[config.mk]
export PLATFORM = asap7
export DESIGN_NAME = lsu_mmio_flat
export DESIGN_NICKNAME = d
export VERILOG_FILES = /design/src/rtl/lsu_pkg.sv /design/src/rtl/lsu_mmio_if.sv /design/src/rtl/sync_fifo.sv /design/src/rtl/lsu_mmio.sv /design/src/flat_wrapper.sv
export SDC_FILE = /design/constraint.sdc
export NUM_CORES = 1
export LEC_CHECK = 0
export ABC_AREA = 1
export CAP_MARGIN = 0
export CELL_PAD_IN_SITES_DETAIL_PLACEMENT = 1
export CELL_PAD_IN_SITES_GLOBAL_PLACEMENT = 1
export CORE_AREA = 2 2 28.5 23.4
export CORNER = TC
export DETAILED_ROUTE_END_ITERATION = 6
export DIE_AREA = 0 0 30.5 25.4
export DONT_BUFFER_PORTS = 1
export PLACE_DENSITY_LB_ADDON = 0.15
export RECOVER_POWER = 100
export SETUP_SLACK_MARGIN = 50.0
export SYNTH_ARGS = -nofsm -noshare
export SYNTH_HDL_FRONTEND = slang
export SYNTH_HIERARCHICAL = 1
export SYNTH_MINIMUM_KEEP_SIZE = 0
export SYNTH_SLANG_ARGS = --single-unit
export TNS_END_PERCENT = 100
[constraint.sdc]
# times in ps, capacitances in fF
create_clock -name clk -period 1210 [get_ports clk]
set_input_delay 60.5 -clock clk [delete_from_list [all_inputs] [get_ports clk]]
set_output_delay 60.5 -clock clk [all_outputs]
set_load 2 [all_outputs]
[src/rtl/lsu_pkg.sv]
// lsu_pkg: shared constants and access-type encoding for the load/store unit.
package lsu_pkg;
    localparam logic [31:0] UART_BASE_DEF = 32'h8000_0000;
    localparam logic [1:0]  REG_TXDATA    = 2'd0;
    localparam logic [1:0]  REG_RXDATA    = 2'd1;
    localparam logic [1:0]  REG_STATUS    = 2'd2;
    localparam logic [1:0]  REG_CTRL      = 2'd3;
    localparam int          ST_TX_FULL    = 0;
    localparam int          ST_TX_EMPTY   = 1;
    localparam int          ST_RX_FULL    = 2;
    localparam int          ST_RX_EMPTY   = 3;
    localparam int          ST_RX_OVF     = 4;
    // {is_store, funct3}: loads and stores share funct3 codes, so the store bit keeps members unique
    typedef enum logic [3:0] {
        LB  = 4'b0000,
        LH  = 4'b0001,
        LW  = 4'b0010,
        LBU = 4'b0100,
        LHU = 4'b0101,
        SB  = 4'b1000,
        SH  = 4'b1001,
        SW  = 4'b1010
    } ls_op_e;
endpackage

[src/rtl/lsu_mmio_if.sv]
// lsu_mmio_if: MEM-stage request/response bus between the pipeline and the load/store unit.
interface lsu_mmio_if;
    logic        rd_en;
    logic        wr_en;
    logic [2:0]  funct3;
    logic [31:0] addr;
    logic [31:0] wr_data;
    logic [31:0] rdata;
    logic        stall;
    modport master (output rd_en, wr_en, funct3, addr, wr_data, input rdata, stall);
    modport slave  (input rd_en, wr_en, funct3, addr, wr_data, output rdata, stall);
endinterface

[src/rtl/sync_fifo.sv]
// sync_fifo: circular-buffer FIFO with an extra pointer bit to tell full from empty.
module sync_fifo #(
    parameter int WIDTH = 8,
    parameter int DEPTH = 8
) (
    input  logic             clk,
    input  logic             rst,
    input  logic             push,
    input  logic             pop,
    input  logic [WIDTH-1:0] din,
    output logic [WIDTH-1:0] dout,
    output logic             full,
    output logic             empty
);
    localparam int AW = $clog2(DEPTH);
    logic [WIDTH-1:0] mem_q [DEPTH];
    logic [AW:0]      wp_q, wp_d, rp_q, rp_d;
    always_comb begin
        wp_d = wp_q + (AW+1)'(push);
        rp_d = rp_q + (AW+1)'(pop);
    end
    always_ff @(posedge clk) begin
        if (rst) begin
            wp_q <= '0;
            rp_q <= '0;
        end else begin
            wp_q <= wp_d;
            rp_q <= rp_d;
        end
    end
    always_ff @(posedge clk)
        if (push) mem_q[wp_q[AW-1:0]] <= din;
    assign full  = (wp_q[AW] != rp_q[AW]) && (wp_q[AW-1:0] == rp_q[AW-1:0]);
    assign empty = wp_q == rp_q;
    assign dout  = mem_q[rp_q[AW-1:0]];
endmodule

[src/rtl/lsu_mmio.sv]
// lsu_mmio: MEM-stage load/store unit steering accesses to data memory (with lane handling)
// or to per-channel memory-mapped UART TX/RX FIFOs.
module lsu_mmio
    import lsu_pkg::*;
#(
    parameter int          N_UART     = 2,
    parameter int          FIFO_DEPTH = 8,
    parameter logic [31:0] UART_BASE  = UART_BASE_DEF
) (
    input  logic                clk,
    input  logic                rst,
    lsu_mmio_if.slave           bus,
    output logic                mem_rd_en,
    output logic                mem_wr_en,
    output logic [31:0]         mem_addr,
    output logic [31:0]         mem_wr_data,
    output logic [3:0]          mem_byte_en,
    input  logic [31:0]         mem_rdata,
    input  logic [N_UART-1:0]   uart_rx_valid,
    input  logic [8*N_UART-1:0] uart_rx_data,
    input  logic [N_UART-1:0]   uart_tx_ready,
    output logic [N_UART-1:0]   uart_tx_en,
    output logic [8*N_UART-1:0] uart_tx_data
);
    logic                     is_uart;
    logic [5:0]               uart_sel;
    logic [3:0]               ch;
    logic [1:0]               rsel;
    ls_op_e                   op;
    logic [7:0]               ld_byte;
    logic [15:0]              ld_half;
    logic [3:0]               be;
    logic [31:0]              mem_load, uart_load;
    logic [N_UART-1:0]        stall_v;
    logic [N_UART-1:0][31:0]  rd_word;

    assign is_uart  = bus.addr[31];
    assign uart_sel = bus.addr[7:2] - UART_BASE[7:2];
    assign ch       = uart_sel[5:2];
    assign rsel     = uart_sel[1:0];
    assign op       = ls_op_e'({bus.wr_en, bus.funct3});
    assign ld_byte  = 8'(mem_rdata >> {bus.addr[1:0], 3'b000});
    assign ld_half  = bus.addr[1] ? mem_rdata[31:16] : mem_rdata[15:0];
    assign mem_addr = {bus.addr[31:2], 2'b00};

    always_comb begin
        mem_load    = '0;
        be          = '0;
        mem_wr_data = bus.wr_data;
        case (op)
            LB:  mem_load = {{24{ld_byte[7]}}, ld_byte};
            LBU: mem_load = {24'b0, ld_byte};
            LH:  mem_load = {{16{ld_half[15]}}, ld_half};
            LHU: mem_load = {16'b0, ld_half};
            LW:  mem_load = mem_rdata;
            SB: begin
                be          = 4'b0001 << bus.addr[1:0];
                mem_wr_data = {4{bus.wr_data[7:0]}};
            end
            SH: begin
                be          = bus.addr[1] ? 4'b1100 : 4'b0011;
                mem_wr_data = {2{bus.wr_data[15:0]}};
            end
            SW:  be = 4'hF;
            default: ;
        endcase
        uart_load = '0;
        for (int k = 0; k < N_UART; k++) uart_load |= rd_word[k];
    end

    assign mem_rd_en   = bus.rd_en && !is_uart;
    assign mem_wr_en   = bus.wr_en && !is_uart && |be;
    assign mem_byte_en = is_uart ? 4'b0 : be;
    assign bus.rdata   = !bus.rd_en ? '0 : is_uart ? uart_load : mem_load;
    assign bus.stall   = |stall_v;

    for (genvar i = 0; i < N_UART; i++) begin : g_ch
        logic        hit, tx_full, tx_empty, rx_full, rx_empty;
        logic        tx_push, rx_push, rx_pop, ovf_set, ovf_clr, ovf_q, ovf_d;
        logic [7:0]  rx_head;
        logic [31:0] status;
        assign hit       = is_uart && ch == 4'(i);
        assign tx_push   = bus.wr_en && hit && rsel == REG_TXDATA && !tx_full;
        assign rx_pop    = bus.rd_en && hit && rsel == REG_RXDATA && !rx_empty;
        // a same-cycle pop frees the slot, so a full FIFO still accepts the byte
        assign rx_push   = uart_rx_valid[i] && (!rx_full || rx_pop);
        assign ovf_set   = uart_rx_valid[i] && rx_full && !rx_pop;
        assign ovf_clr   = bus.wr_en && hit && rsel == REG_CTRL && bus.wr_data[0];
        assign stall_v[i]    = bus.wr_en && hit && rsel == REG_TXDATA && tx_full;
        assign uart_tx_en[i] = !tx_empty && uart_tx_ready[i];
        always_comb begin
            ovf_d               = (ovf_q && !ovf_clr) || ovf_set;
            status              = '0;
            status[ST_TX_FULL]  = tx_full;
            status[ST_TX_EMPTY] = tx_empty;
            status[ST_RX_FULL]  = rx_full;
            status[ST_RX_EMPTY] = rx_empty;
            status[ST_RX_OVF]   = ovf_q;
        end
        always_ff @(posedge clk) ovf_q <= rst ? 1'b0 : ovf_d;
        assign rd_word[i] = !hit ? '0 :
                            rsel == REG_RXDATA ? {24'b0, rx_empty ? 8'h00 : rx_head} :
                            rsel == REG_STATUS ? status : '0;
        sync_fifo #(.WIDTH(8), .DEPTH(FIFO_DEPTH)) u_tx (
            .clk(clk), .rst(rst), .push(tx_push), .pop(uart_tx_en[i]),
            .din(bus.wr_data[7:0]), .dout(uart_tx_data[8*i +: 8]),
            .full(tx_full), .empty(tx_empty)
        );
        sync_fifo #(.WIDTH(8), .DEPTH(FIFO_DEPTH)) u_rx (
            .clk(clk), .rst(rst), .push(rx_push), .pop(rx_pop),
            .din(uart_rx_data[8*i +: 8]), .dout(rx_head),
            .full(rx_full), .empty(rx_empty)
        );
    end
endmodule

[src/flat_wrapper.sv]
// flat-port wrapper written by rule: the top's interface ports become plain ports
module lsu_mmio_flat import lsu_pkg::*;
#(
    parameter int          N_UART     = 2,
    parameter int          FIFO_DEPTH = 8,
    parameter logic [31:0] UART_BASE  = UART_BASE_DEF
)
  (clk, rst, mem_rd_en, mem_wr_en, mem_addr, mem_wr_data, mem_byte_en, mem_rdata, uart_rx_valid, uart_rx_data, uart_tx_ready, uart_tx_en, uart_tx_data, bus_rd_en, bus_wr_en, bus_funct3, bus_addr, bus_wr_data, bus_rdata, bus_stall);
  lsu_mmio_if bus_i ();
  input  logic clk;
  input  logic rst;
  output logic mem_rd_en;
  output logic mem_wr_en;
  output logic [31:0] mem_addr;
  output logic [31:0] mem_wr_data;
  output logic [3:0] mem_byte_en;
  input  logic [31:0] mem_rdata;
  input  logic [N_UART-1:0] uart_rx_valid;
  input  logic [8*N_UART-1:0] uart_rx_data;
  input  logic [N_UART-1:0] uart_tx_ready;
  output logic [N_UART-1:0] uart_tx_en;
  output logic [8*N_UART-1:0] uart_tx_data;
  input wire logic [$bits(bus_i.rd_en)-1:0] bus_rd_en;
  input wire logic [$bits(bus_i.wr_en)-1:0] bus_wr_en;
  input wire logic [$bits(bus_i.funct3)-1:0] bus_funct3;
  input wire logic [$bits(bus_i.addr)-1:0] bus_addr;
  input wire logic [$bits(bus_i.wr_data)-1:0] bus_wr_data;
  output wire logic [$bits(bus_i.rdata)-1:0] bus_rdata;
  output wire logic [$bits(bus_i.stall)-1:0] bus_stall;
  assign bus_i.rd_en = bus_rd_en;
  assign bus_i.wr_en = bus_wr_en;
  assign bus_i.funct3 = bus_funct3;
  assign bus_i.addr = bus_addr;
  assign bus_i.wr_data = bus_wr_data;
  assign bus_rdata = bus_i.rdata;
  assign bus_stall = bus_i.stall;
  lsu_mmio #(.N_UART(N_UART), .FIFO_DEPTH(FIFO_DEPTH), .UART_BASE(UART_BASE)) u_core (.clk(clk), .rst(rst), .bus(bus_i), .mem_rd_en(mem_rd_en), .mem_wr_en(mem_wr_en), .mem_addr(mem_addr), .mem_wr_data(mem_wr_data), .mem_byte_en(mem_byte_en), .mem_rdata(mem_rdata), .uart_rx_valid(uart_rx_valid), .uart_rx_data(uart_rx_data), .uart_tx_ready(uart_tx_ready), .uart_tx_en(uart_tx_en), .uart_tx_data(uart_tx_data));
endmodule
======== After elaboration in Yosys (flattened, before gate mapping) ========
Memories as Yosys holds them, arrays and structs flattened. A register that Yosys moved wholly into a read port is not among the register bits.
Cells that the tools add are included.
storage, ports and cells
  bits in registers ....................... 34
  memory bits (writable) .................. 256
  output and inout port bits .............. 121
  word-level logic and storage cells ...... 135
  memories ................................ 4
cells by class
  $add $sub $neg .......................... 8
  equal/unequal tests ..................... 23
  shift operators ......................... 2
  muxes and demuxes ....................... 28
  bitwise gates (word level) .............. 1
  reduce and logical (&&, ||, !) cells .... 59
memory list
  memory                     words  bits a word  read ports  clocked after Yosys merged registers in  write ports  line             text
  u_core.g_ch[0].u_rx.mem_q  8      8            1           1                                        1            sync_fifo.sv:16  logic [WIDTH-1:0] mem_q [DEPTH];
  u_core.g_ch[0].u_tx.mem_q  8      8            1           1                                        1            sync_fifo.sv:16
  u_core.g_ch[1].u_rx.mem_q  8      8            1           1                                        1            sync_fifo.sv:16
  u_core.g_ch[1].u_tx.mem_q  8      8            1           1                                        1            sync_fifo.sv:16
operators with widths
  cell                                                             count
  32-bit two-way mux                                               6
  32-bit one-hot mux with 5 select lines                           1
  32-bit one-hot mux with 2 select lines                           1
  1-bit logical AND                                                37
  4-bit by 1-bit adder with 4-bit output                           8
  32-bit OR                                                        1
  32-bit by 5-bit >> shifter with 8-bit output                     1
  4-bit == test                                                    4
  16-bit two-way mux                                               1
  8-bit two-way mux                                                2
  1-bit logical NOT                                                13
  3-bit == test                                                    4
  4-bit == test, second input constant                             3
  3-bit two-way mux                                                4
  4-bit one-hot mux with 3 select lines                            1
  5-bit two-way mux                                                2
  4-bit by 1-bit == test with 1-bit output, second input constant  2
  4-bit by 3-bit == test with 1-bit output, second input constant  2
  4-bit logical NOT                                                2
  1-bit two-way mux                                                8
  4-bit two-way mux                                                2
  2-bit == test, second input constant                             2
  4-bit by 2-bit == test with 1-bit output, second input constant  1
  1-bit logical OR                                                 4
  other kinds (6)                                                  9

======== Depth between registers and ports, before layout ========
Gate-level depths: netlist (run 1).
  depth in word-level cells ............... 9
  mapped depth ............................ 14
  gate-level depth less buffers ........... 12

======== By module ========
The synthesis (run 1) kept the hierarchy.
modules (own cells, without submodules)
  module                                instances  cells an instance  area each (um2)  seq. area each (um2)
  sync_fifo at u_core.g_ch[0].u_tx ...  3          501                59.282           20.995
  sync_fifo at u_core.g_ch[0].u_rx      1          500                59.151           20.995
  lsu_mmio                              1          405                40.139           0.583

======== Least setup slack after synthesis (run 1) ========
OpenSTA, ideal clock, no wires.
  path kind ............................... reg2reg
  start point ............................. register u_core.g_ch[1].u_rx.rp_q[1]
  end point ............................... memory u_core.g_ch[1].u_rx.mem_q[5][0]
  setup time .............................. 18.0 ps
  arrival ................................. 381.5 ps
  required time ........................... 1192.0 ps
  slack ................................... 810.5 ps
  cell stages (with the launch flop) ...... 14
  period minus slack after synthesis ...... 399.5 ps
  cells stage by stage .................... DFFHQNx1 > BUFx3 > BUFx3 > XOR2x2 > OR3x1 > NOR2x1 > NOR3x1 > AND2x2 > OA21x2 > INVx2 > NOR2x2 > NAND2x2 > BUFx4f > OA21x2
on the way
  cells in the longest elaborated chain, start to end .. 7
  elaborated cells on any way between the ends .. 10
RTL lines
  element                                  line             text
  from (decl)                              sync_fifo.sv:17  logic [AW:0] wp_q, wp_d, rp_q, rp_d;
  from (signal assigned)                   sync_fifo.sv:28  rp_q <= rp_d;
  4-bit == test                            sync_fifo.sv:34  assign empty = wp_q == rp_q;
  net u_core.g_ch[1].rx_empty              lsu_mmio.sv:78   logic hit, tx_full, tx_empty, rx_full, rx_empty;
  1-bit logical NOT                        lsu_mmio.sv:84   assign rx_pop = bus.rd_en && hit && rsel == REG_RXDATA && !rx_empty;
  1-bit logical AND                        lsu_mmio.sv:84
  net u_core.g_ch[1].rx_pop                lsu_mmio.sv:79   logic tx_push, rx_push, rx_pop, ovf_set, ovf_clr, ovf_q, ovf_d;
  1-bit logical OR                         lsu_mmio.sv:86   assign rx_push = uart_rx_valid[i] && (!rx_full || rx_pop);
  1-bit logical AND                        lsu_mmio.sv:86
  net u_core.g_ch[1].rx_push               lsu_mmio.sv:79
  1-bit two-way mux                        sync_fifo.sv:32  if (push) mem_q[wp_q[AW-1:0]] <= din;
  1-bit two-way mux (implied by the code)  sync_fifo.sv:32
  to (decl)                                sync_fifo.sv:16
The timed path passes the listed nets, and every way through them passes these cells.

======== Worst setup path after layout (run 1) ========
  start point ............................. register u_core.g_ch[1].u_rx.rp_q[1]
  end point ............................... output bus_rdata[4]
on the way
  cells in the longest elaborated chain, start to end .. 7
RTL lines
  element                          line                text
  4-bit == test                    sync_fifo.sv:34
  8-bit two-way mux                lsu_mmio.sv:102     rsel == REG_RXDATA ? {24'b0, rx_empty ? 8'h00 : rx_head} :
  32-bit two-way mux               lsu_mmio.sv:102
  32-bit two-way mux               lsu_mmio.sv:101     assign rd_word[i] = !hit ? '0 :
  32-bit OR                        lsu_mmio.sv:68      for (int k = 0; k < N_UART; k++) uart_load |= rd_word[k];
  32-bit two-way mux (2 in a row)  lsu_mmio.sv:74      assign bus.rdata = !bus.rd_en ? '0 : is_uart ? uart_load : mem_load;
  to (decl)                        flat_wrapper.sv:28  output wire logic [$bits(bus_i.rdata)-1:0] bus_rdata;
Every way passes these cells.

==> impl_results.md, run 1 <==
* Worst EP arrival at 607 ps
* Via Count at 18014
* Ys async rst share at 0%
* Ports at 244
* Worst endpoint required time at 1150 ps
* M2 wire length at 2.86 mm
* DRT iter0 DRCs at 254
* Slew headroom at 2.03%
* TNS Setup at 0 ps
* Worst path depth at 10
* Run status: complete, no violations
* Hold Crit Class: in -> reg
* Internal at 0.502 mW
* Die H at 25.4 um
* CP top delay family: buffers and inverters
* M3 WL at 3.06 mm
* Clock power share at 32.2%
* Routed wl M4 at 572 um
* Synth top area cells: DFFHQNx1, NAND2x1, OAI21x1
* Count leader, synth: NAND2x1
* Clock-pin slew on the worst setup and hold paths at 17 ps
* Fill count at 3895
* Seq pwr share at 50.0%
* Crit path launch type: flip-flop
* Hpwl dp at 4.86 mm
* H-Tree Depth at 1
* Minimum clock period at 667 ps
* Yosys warning count at 37
* Post-synthesis cell area at 277 um^2
* Worst Max-Slew Pin Slew at 313 ps
* Worst-path cell chain: BUFx2 -> INVx1 -> NAND2x1 -> AOI21x1 -> OAI21x1 -> NAND2x1 -> NAND2x1 -> AOI21x1 -> OAI21x1 -> NAND2x1
* GR Util All Layers at 10.2%
* DRT antenna net count at 0
* Hold depth at 3
* Top post-synthesis cells by count: NAND2x1, DFFHQNx1, INVx1
* IR drop worst, VDD at 1.03 mV
* Leading area contributor after synthesis: DFFHQNx1
* Mean Syn Cell Area at 0.115 um^2
* Avg WL per Cell at 2.74 um
* Total core area at 556 um^2
* Buffers on Ports at 0
* Clock Tree Buf Depth at 3
* Critical Path Sink Type: output pin
* Final instance area at 269 um^2
* Fin nets at 2380
* First-pass GRT wire length at 10.0 mm
* Setup slack at placement at 749 ps
* Final Skew at 7.99 ps
* Pins Over Slew Limit at 0
* WL final at 6.74 mm
* ANT cells at 0
* Setup Fix Bufs, Post-CTS at 0
* Gate Count Post-Synth at 2408
* Fin crit share at 55.1%
* Sw Share at 27.2%
* DRT Pass-1 Iters at 3
* Cell Pwr Density at 2560 nW/um^2
* Die Wd at 30.5 um
* Comb pwr share at 17.8%
* Crit path kind: reg -> out
* Clock sinks at 290
* Post-CTS Resized at 0
* Crit path top cell by count: NAND2x1
* Achievable Freq at 1500 MHz
* Area grow syn2layout at -2.87%
* Gpl congestion at 0.560
* CTS buffer count at 18
* Via density at 7.31
* DIE AREA at 775 um^2
* Count of different cell masters after synthesis at 37
* CP Buf/Inv Count at 2
* Share of the synthesized area in the top cell type at 30.5%
* Root buffer cell: BUFx8
* Final Power at 0.690 mW
* Largest net degree at the start of global routing at 68
* Hold bufs inserted after CTS at 33
* R2r worst-path depth at 12
* Post-synthesis sequential area ratio at 30.5%
* Overflow after GRT at 0
* RSZ-0062 raised after global routing: false
* FF+latch count, synth at 290
* Sw Pwr at 0.187 mW
* Leakage at 248 nW
* Max incr delay on CP at 148 ps
* Placed Instances at 2400
* Leading register cell type out of synthesis: DFFHQNx1
* Vias in the first global route at 17110
* # rows at 78
* CTS tree: done
* Max-Cap Viols at 0
* Crit Path Max Fanout at 50
* # setup viols final at 0
* Skew-Pair Late Insertion Delay at 89 ps
* Post-Layout Cell Count at 2464
* Post-route setup slack at 543 ps
* Share of cells above drive strength 1 at 14.7%
* DR DRC count at 0
* Slowest CP cell: INVx1
* Hold Fails Final Rpt at 0
* Area post-placement at 262 um^2
* Initial Util at 49.8%
cell type report:
class	instances	area (um^2)	area share, %
Clock buffer	30	6.98	2.59
Tap cell	196	5.72	2.12
Inverter	305	14.1	5.22
Multi-Input combinational cell	1603	155	57.6
Clock inverter	1	0.0729	0.0271
Sequential cell	290	84.6	31.4
Tie cell	2	0.0875	0.0325
Timing Repair Buffer	37	2.71	1.01
metrics by stage:
step,util (%),hold slack [ps]
floorplan,-,55.2
global placement,47.2,62.0
detailed placement,47.2,62.2
CTS,48.9,5.44
global route,48.4,5.12
finish,48.4,10.8
tightest hold or removal path, cell delays in order:
cell	delay, ps
BUFx2	25
NAND2x1	17
NAND2x1	9
cells by family (layout without fill, tap and decap cells):
family                 Yosys count  after routing  synth area share [%]
AO/OA/AOI/OAI                  546            546                  21.2
XOR/XNOR                        20             20                  1.16
buffers and inverters          514            373                  12.8
flip-flops                     290            290                  30.5
other                            1              2                0.0158
AND/OR/NAND/NOR               1037           1037                  34.4
layer usage:
| metal | share of wire, % | global-route usage [%] | up-vias |
|---|---|---|---|
| M4 | 8.5 | 3.34 | 189 |
| M6 | 0.015 | 0.0466 | 0 |
| M3 | 45 | 19.9 | 665 |
| M2 | 42 | 23.9 | 10055 |
| M1 | - | - | 7093 |
| M7 | 0 | 0 | - |
| M5 | 3.8 | 2.22 | 12 |
placed cells by master (no fill, tap or decap), drive strengths merged, types with 5 or more instances in the layout:
master,Yosys,routed
AND4,5,5
OR2,16,16
NAND3,8,8
AO21,164,164
INV,305,306
OAI21,169,169
AND3,44,44
NOR3,11,11
BUF,209,67
XOR2,20,20
OR3,36,36
NAND2,620,620
NOR2,179,179
DFFHQN,290,290
AOI21,125,125
AOI22,19,19
OA21,68,68
AND2,116,116
final timing paths:
| kind | start | endpoint | slack [ps] |
|---|---|---|---|
| setup reg to reg | u_core/g_ch[0].u_rx/wp_q[2]$_SDFF_PP0_ | u_core/g_ch[0].u_rx/mem_q[7][7]$_DFFE_PP_ | 706 |
| hold / removal | uart_rx_data[7] | u_core/g_ch[0].u_rx/mem_q[6][7]$_DFFE_PP_ | 11 |
| hold reg to reg | u_core/g_ch[1].u_rx/mem_q[5][1]$_DFFE_PP_ | u_core/g_ch[1].u_rx/mem_q[5][1]$_DFFE_PP_ | 64 |
| setup / recovery | u_core/g_ch[1].u_rx/rp_q[1]$_SDFF_PP0_ | bus_rdata[4] | 543 |
registers in the layout, indices dropped and copies added (netlist names):
name / cells
u_core/g_ch.u_rx/wp_q: 8
u_core/g_ch.u_rx/rp_q: 8
u_core/g_ch.u_rx/mem_q: 128
u_core/g_ch.u_tx/mem_q: 128
u_core/g_ch.ovf_q: 2
u_core/g_ch.u_tx/wp_q: 8
u_core/g_ch.u_tx/rp_q: 8
power by group through the flow:
stage / sequential, mW / clock (mW) / combinational, mW
3_3_place_gp: 0.354 / 0 / 0.115
2_1_floorplan: 0.351 / 0 / 0.121
6_report: 0.345 / 0.222 / 0.123
3_5_place_dp: 0.354 / 0 / 0.116
4_1_cts: 0.345 / 0.224 / 0.125
5_1_grt: 0.346 / 0.232 / 0.130
Power figures use the tool's default switching activity.
==> inputs of run 2 (changes only) <==
==> constraint.sdc (replaced) <==
# times in ps, capacitances in fF
create_clock -name clk -period 660 [get_ports clk]
set_input_delay 33 -clock clk [delete_from_list [all_inputs] [get_ports clk]]
set_output_delay 33 -clock clk [all_outputs]
set_load 2 [all_outputs]
==> impl_results.md, run 2 (same netlist as run 1, synthesis figures left out) <==
* Skew-Pair Late Insertion Delay at 88 ps
* Crit path launch type: flip-flop
* Die Wd at 30.5 um
* DRT antenna net count at 0
* Minimum clock period at 572 ps
* Post-route setup slack at 88.5 ps
* Max incr delay on CP at 156 ps
* Hold bufs inserted after CTS at 117
* Avg WL per Cell at 2.67 um
* Max-Cap Viols at 0
* Vias in the first global route at 17365
* Area grow syn2layout at -0.411%
* Placed Instances at 2400
* Fin crit share at 86.6%
* Initial Util at 49.8%
* Crit Path Max Fanout at 50
* Ports at 244
* Final Hold Slack at -0.200 ps
* Post-CTS Resized at 0
* Total core area at 556 um^2
* Root buffer cell: BUFx8
* Run status: complete, but fails checks
* Commonest non-fill, non-tap cell in the layout: NAND2x1
* Failing checks: hold timing
* Leakage at 257 nW
* Crit path top cell by count: NAND2x1
* Hold Fails Final Rpt at 1
* Hold Crit Class: in -> reg
* Worst EP arrival at 539 ps
* Slowest CP cell: INVx1
* Cell Pwr Density at 4670 nW/um^2
* Final Skew at 8.03 ps
* Clock sinks at 290
* Setup slack at placement at 201 ps
* Via density at 7.18
* Achievable Freq at 1750 MHz
* Worst endpoint required time at 627 ps
* Critical Path Sink Type: output pin
* # setup viols final at 0
* TNS Setup at 0 ps
* Fin nets at 2464
* Overflow after GRT at 0
* IR drop worst, VDD at 2.82 mV
* RSZ-0062 raised after global routing: false
* WL final at 6.81 mm
* First-pass GRT wire length at 10.1 mm
* Share of cells above drive strength 1 at 17.8%
* Worst-path cell chain: BUFx2 -> INVx1 -> NAND2x1 -> AOI21x1 -> OAI21x1 -> NAND2x1
* Clock Tree Buf Depth at 3
* Pins Over Slew Limit at 0
* Core Util, Final at 49.6%
* Via Count at 18299
* ANT cells at 0
* Buffers on Ports at 0
* CTS tree: done
* # rows at 78
* Die H at 25.4 um
* DIE AREA at 775 um^2
* Slew headroom at 1.23%
* Post-Layout Cell Count at 2547
* DR DRC count at 0
* Setup Fix Bufs, Post-CTS at 0
* Largest net degree at the start of global routing at 68
* Worst Max-Slew Pin Slew at 316 ps
* Clock-pin slew on the worst setup and hold paths at 20 ps
* Gpl congestion at 0.557
* DRT iter0 DRCs at 334
* Hpwl dp at 4.86 mm
* GR Util All Layers at 10.2%
* Crit path kind: reg -> out
* Most frequent cells in the layout: NAND2x1, INVx1, DFFHQNx1
* DRT Pass-1 Iters at 4
* CTS buffer count at 18
* H-Tree Depth at 1
[run 2: path summary, 6_finish.rpt]
check                                            startpoint                                        end  slack [ps]  cells past startpoint
hold reg to reg   u_core/g_ch[0].u_tx/mem_q[5][3]$_DFFE_PP_  u_core/g_ch[0].u_tx/mem_q[5][3]$_DFFE_PP_          65                      2
setup / recovery     u_core/g_ch[0].u_tx/rp_q[1]$_SDFF_PP0_                            uart_tx_data[2]          88                      6
setup reg to reg     u_core/g_ch[1].u_rx/wp_q[2]$_SDFF_PP0_  u_core/g_ch[1].u_rx/mem_q[7][6]$_DFFE_PP_         131                     14
hold / removal                               bus_wr_data[2]  u_core/g_ch[0].u_tx/mem_q[5][2]$_DFFE_PP_        -0.2                      2
[run 2: where the power goes]
part           internal (mW)  switching [mW]
logic                  0.103           0.129
clock network          0.230           0.196
registers              0.605          0.0253
total                  0.938           0.351
[run 2: stage by stage]
step	cell area (um^2)	power, mW
6_report	276	1.29
5_1_grt	276	1.32
4_1_cts	279	1.30
3_5_place_dp	262	0.862
3_3_place_gp	262	0.859
2_1_floorplan	277	0.866
[run 2: cell type report]
cell class                      instances  area (um^2)
Fill cell                            3965          280
Multi-Input combinational cell       1603          155
Sequential cell                       290         84.6
Inverter                              305         14.1
Timing Repair Buffer                  121         8.84
Clock buffer                           28         7.20
Tap cell                              196         5.72
Clock inverter                          2        0.452
Tie cell                                2       0.0875
[run 2: worst max-delay path, delay by kind of cell, from the launching register on]
kind                   cells  cell delay [ps]
buffers and inverters      2              270
DFF                        1               59
AOI/OAI and AO/OA          2               35
and+or+nand+nor            2               71
[run 2: per-layer routing]
layer / routed length [um] / global-route usage (%) / vias to the layer above
M7: 0 / 0 / -
M6: 1 / 0.0466 / 0
M5: 201 / 1.77 / 12
M4: 565 / 2.98 / 177
M3: 3140 / 20.2 / 741
M2: 2900 / 24.7 / 10109
M1: - / - / 7260
==> inputs of run 3 (changes only) <==
--- a/config.mk
+++ b/config.mk
@@ -9,10 +9,10 @@
 export CAP_MARGIN = 0
 export CELL_PAD_IN_SITES_DETAIL_PLACEMENT = 1
 export CELL_PAD_IN_SITES_GLOBAL_PLACEMENT = 1
-export CORE_AREA = 2 2 28.5 23.4
+export CORE_AREA = 2 2 36.1 29.5
 export CORNER = TC
 export DETAILED_ROUTE_END_ITERATION = 6
-export DIE_AREA = 0 0 30.5 25.4
+export DIE_AREA = 0 0 38.1 31.5
 export DONT_BUFFER_PORTS = 1
 export PLACE_DENSITY_LB_ADDON = 0.15
 export RECOVER_POWER = 100
==> constraint.sdc (replaced) <==
# times in ps, capacitances in fF
create_clock -name clk -period 700 [get_ports clk]
set_input_delay 35 -clock clk [delete_from_list [all_inputs] [get_ports clk]]
set_output_delay 35 -clock clk [all_outputs]
set_load 2 [all_outputs]
==> impl_results.md, run 3 (same netlist as run 1, synthesis figures left out) <==
* Ports at 244
* CTS buffer count at 19
* Root buffer cell: BUFx8
* TNS Setup at 0 ps
* Gpl congestion at 0.548
* Crit path kind: reg -> out
* GR Util All Layers at 7.53%
* Via Count at 18184
* Area post-placement at 264 um^2
* Crit Path Max Fanout at 30
* Run status: complete, no violations
* Largest net degree at the start of global routing at 68
* Worst-path cell chain: BUFx2 -> INVx4 -> NAND2x1 -> AOI21x1 -> OAI21x1 -> NAND2x1 -> NAND2x1 -> AOI21x1 -> OAI21x1 -> NAND2x1
* Slowest CP cell: DFFHQNx2
* DRT antenna net count at 0
* Leakage at 257 nW
* Max incr delay on CP at 105 ps
* Cell Pwr Density at 4390 nW/um^2
* Placed Instances at 2458
* Critical Path Sink Type: output pin
* H-Tree Depth at 1
* Hold Crit Class: in -> reg
* Vias in the first global route at 17599
* # rows at 101
* Achievable Freq at 1720 MHz
* Sw Share at 27.8%
* RSZ-0062 raised after global routing: false
* Internal at 0.880 mW
* Crit path launch type: flip-flop
* Total core area at 928 um^2
* DIE AREA at 1200 um^2
* Die H at 31.5 um
* Setup slack at placement at 233 ps
* Skew-Pair Late Insertion Delay at 96 ps
* IR drop worst, VDD at 1.75 mV
* Pins Over Slew Limit at 0
* Most frequent cells in the layout: NAND2x1, INVx1, DFFHQNx1
* Die Wd at 38.1 um
* Clock-pin slew on the worst setup and hold paths at 17 ps
* Minimum clock period at 581 ps
* First-pass GRT wire length at 11.1 mm
* Hold Fails Final Rpt at 0
* CTS tree: done
* Clock power share at 33.1%
* DR DRC count at 0
* Seq pwr share at 48.8%
* Final instance area at 278 um^2
* WL final at 7.70 mm
* Worst EP arrival at 546 ps
* Sw Pwr at 0.340 mW
* Crit path top cell by count: NAND2x1
* Post-Layout Cell Count at 2616
* Final Power at 1.22 mW
* Fin crit share at 83.0%
* Sequential cell area at 84.6 um^2
* Post-CTS Resized at 0
* Post-route setup slack at 119 ps
* # setup viols final at 0
* Area grow syn2layout at 0.347%
* Commonest non-fill, non-tap cell in the layout: NAND2x1
* ANT cells at 0
* Initial Util at 29.9%
* Max-Cap Viols at 0
* Share of cells above drive strength 1 at 18.2%
* Fill count at 5271
* DRT iter0 DRCs at 224
* Fin nets at 2473
* Clock sinks at 290
* Comb pwr share at 18.1%
* Slew headroom at 9.37%
* Clock Tree Buf Depth at 3
* Avg WL per Cell at 2.94 um
* Multi-input gate area at 155 um^2
* Via density at 6.95
* Overflow after GRT at 0
* Hpwl dp at 5.53 mm
* Final Skew at 9.89 ps
* Worst endpoint required time at 665 ps
* DRT Pass-1 Iters at 5
* Worst Max-Slew Pin Slew at 290 ps
* Buffers on Ports at 0
run 3: cell count changes in the layout (fill, tap and decap cells not counted), sizes merged:
cell	previous run	this run
BUF	149	160
CKINVDC	1	0
INV	306	308
run 3: path summary, 6_finish.rpt:
kind	from	end	slack [ps]	cells after the start
max	u_core/g_ch[1].u_rx/rp_q[1]$_SDFF_PP0_	bus_rdata[1]	119	10
min	bus_wr_data[5]	u_core/g_ch[0].u_tx/mem_q[5][5]$_DFFE_PP_	3	2
max reg2reg	u_core/g_ch[0].u_rx/wp_q[2]$_SDFF_PP0_	u_core/g_ch[0].u_rx/mem_q[7][1]$_DFFE_PP_	151	15
min reg2reg	u_core/g_ch[1].u_rx/mem_q[7][5]$_DFFE_PP_	u_core/g_ch[1].u_rx/mem_q[7][5]$_DFFE_PP_	65	2
run 3: per-layer routing:
layer | vias up | wire length [um] | track usage, %
M1 | 7281 | - | -
M2 | 10093 | 3270 | 17.4
M3 | 618 | 3440 | 14.4
M4 | 172 | 733 | 3.46
M5 | 20 | 258 | 1.50
M6 | 0 | 4 | 0.0605
M7 | - | 0 | 0
run 3: repair_timing:
item / CTS / global route
endpoints found under the hold margin: 290 / 1
hold buffers: 123 / 1
setup buffers: 0 / 0
run 3: layout make-up:
| cell class | instances | area share, % |
|---|---|---|
| tie cells | 2 | 0.0315 |
| inverters | 305 | 5.07 |
| clock inverters | 3 | 0.142 |
| clock buffers | 31 | 2.57 |
| flip-flops and latches | 290 | 30.4 |
| repair buffers | 129 | 3.39 |
| well taps | 253 | 2.65 |
| multi-input cells | 1603 | 55.7 |
run 3: stage by stage:
stage               utilization (%)  hold slack [ps]
CTS                            30.2            0.130
global route                   30.0             3.33
global placement               28.5             37.5
floorplan                         -             29.7
finish                         30.0             3.29
detailed placement             28.5             37.3
run 3: worst max-delay path, delay by kind of cell, from the launching register on:
family | cells | cell delay, ps
buf+inv | 2 | 164
compound gates | 4 | 67
flops | 1 | 105
simple gates | 4 | 85
run 3: power by group through the flow:
stage	logic, mW	clock network, mW	registers [mW]
CTS	0.225	0.411	0.597
floorplan	0.210	0	0.607
detailed placement	0.202	0	0.613
global route	0.235	0.425	0.597
global placement	0.200	0	0.613
finish	0.221	0.404	0.596
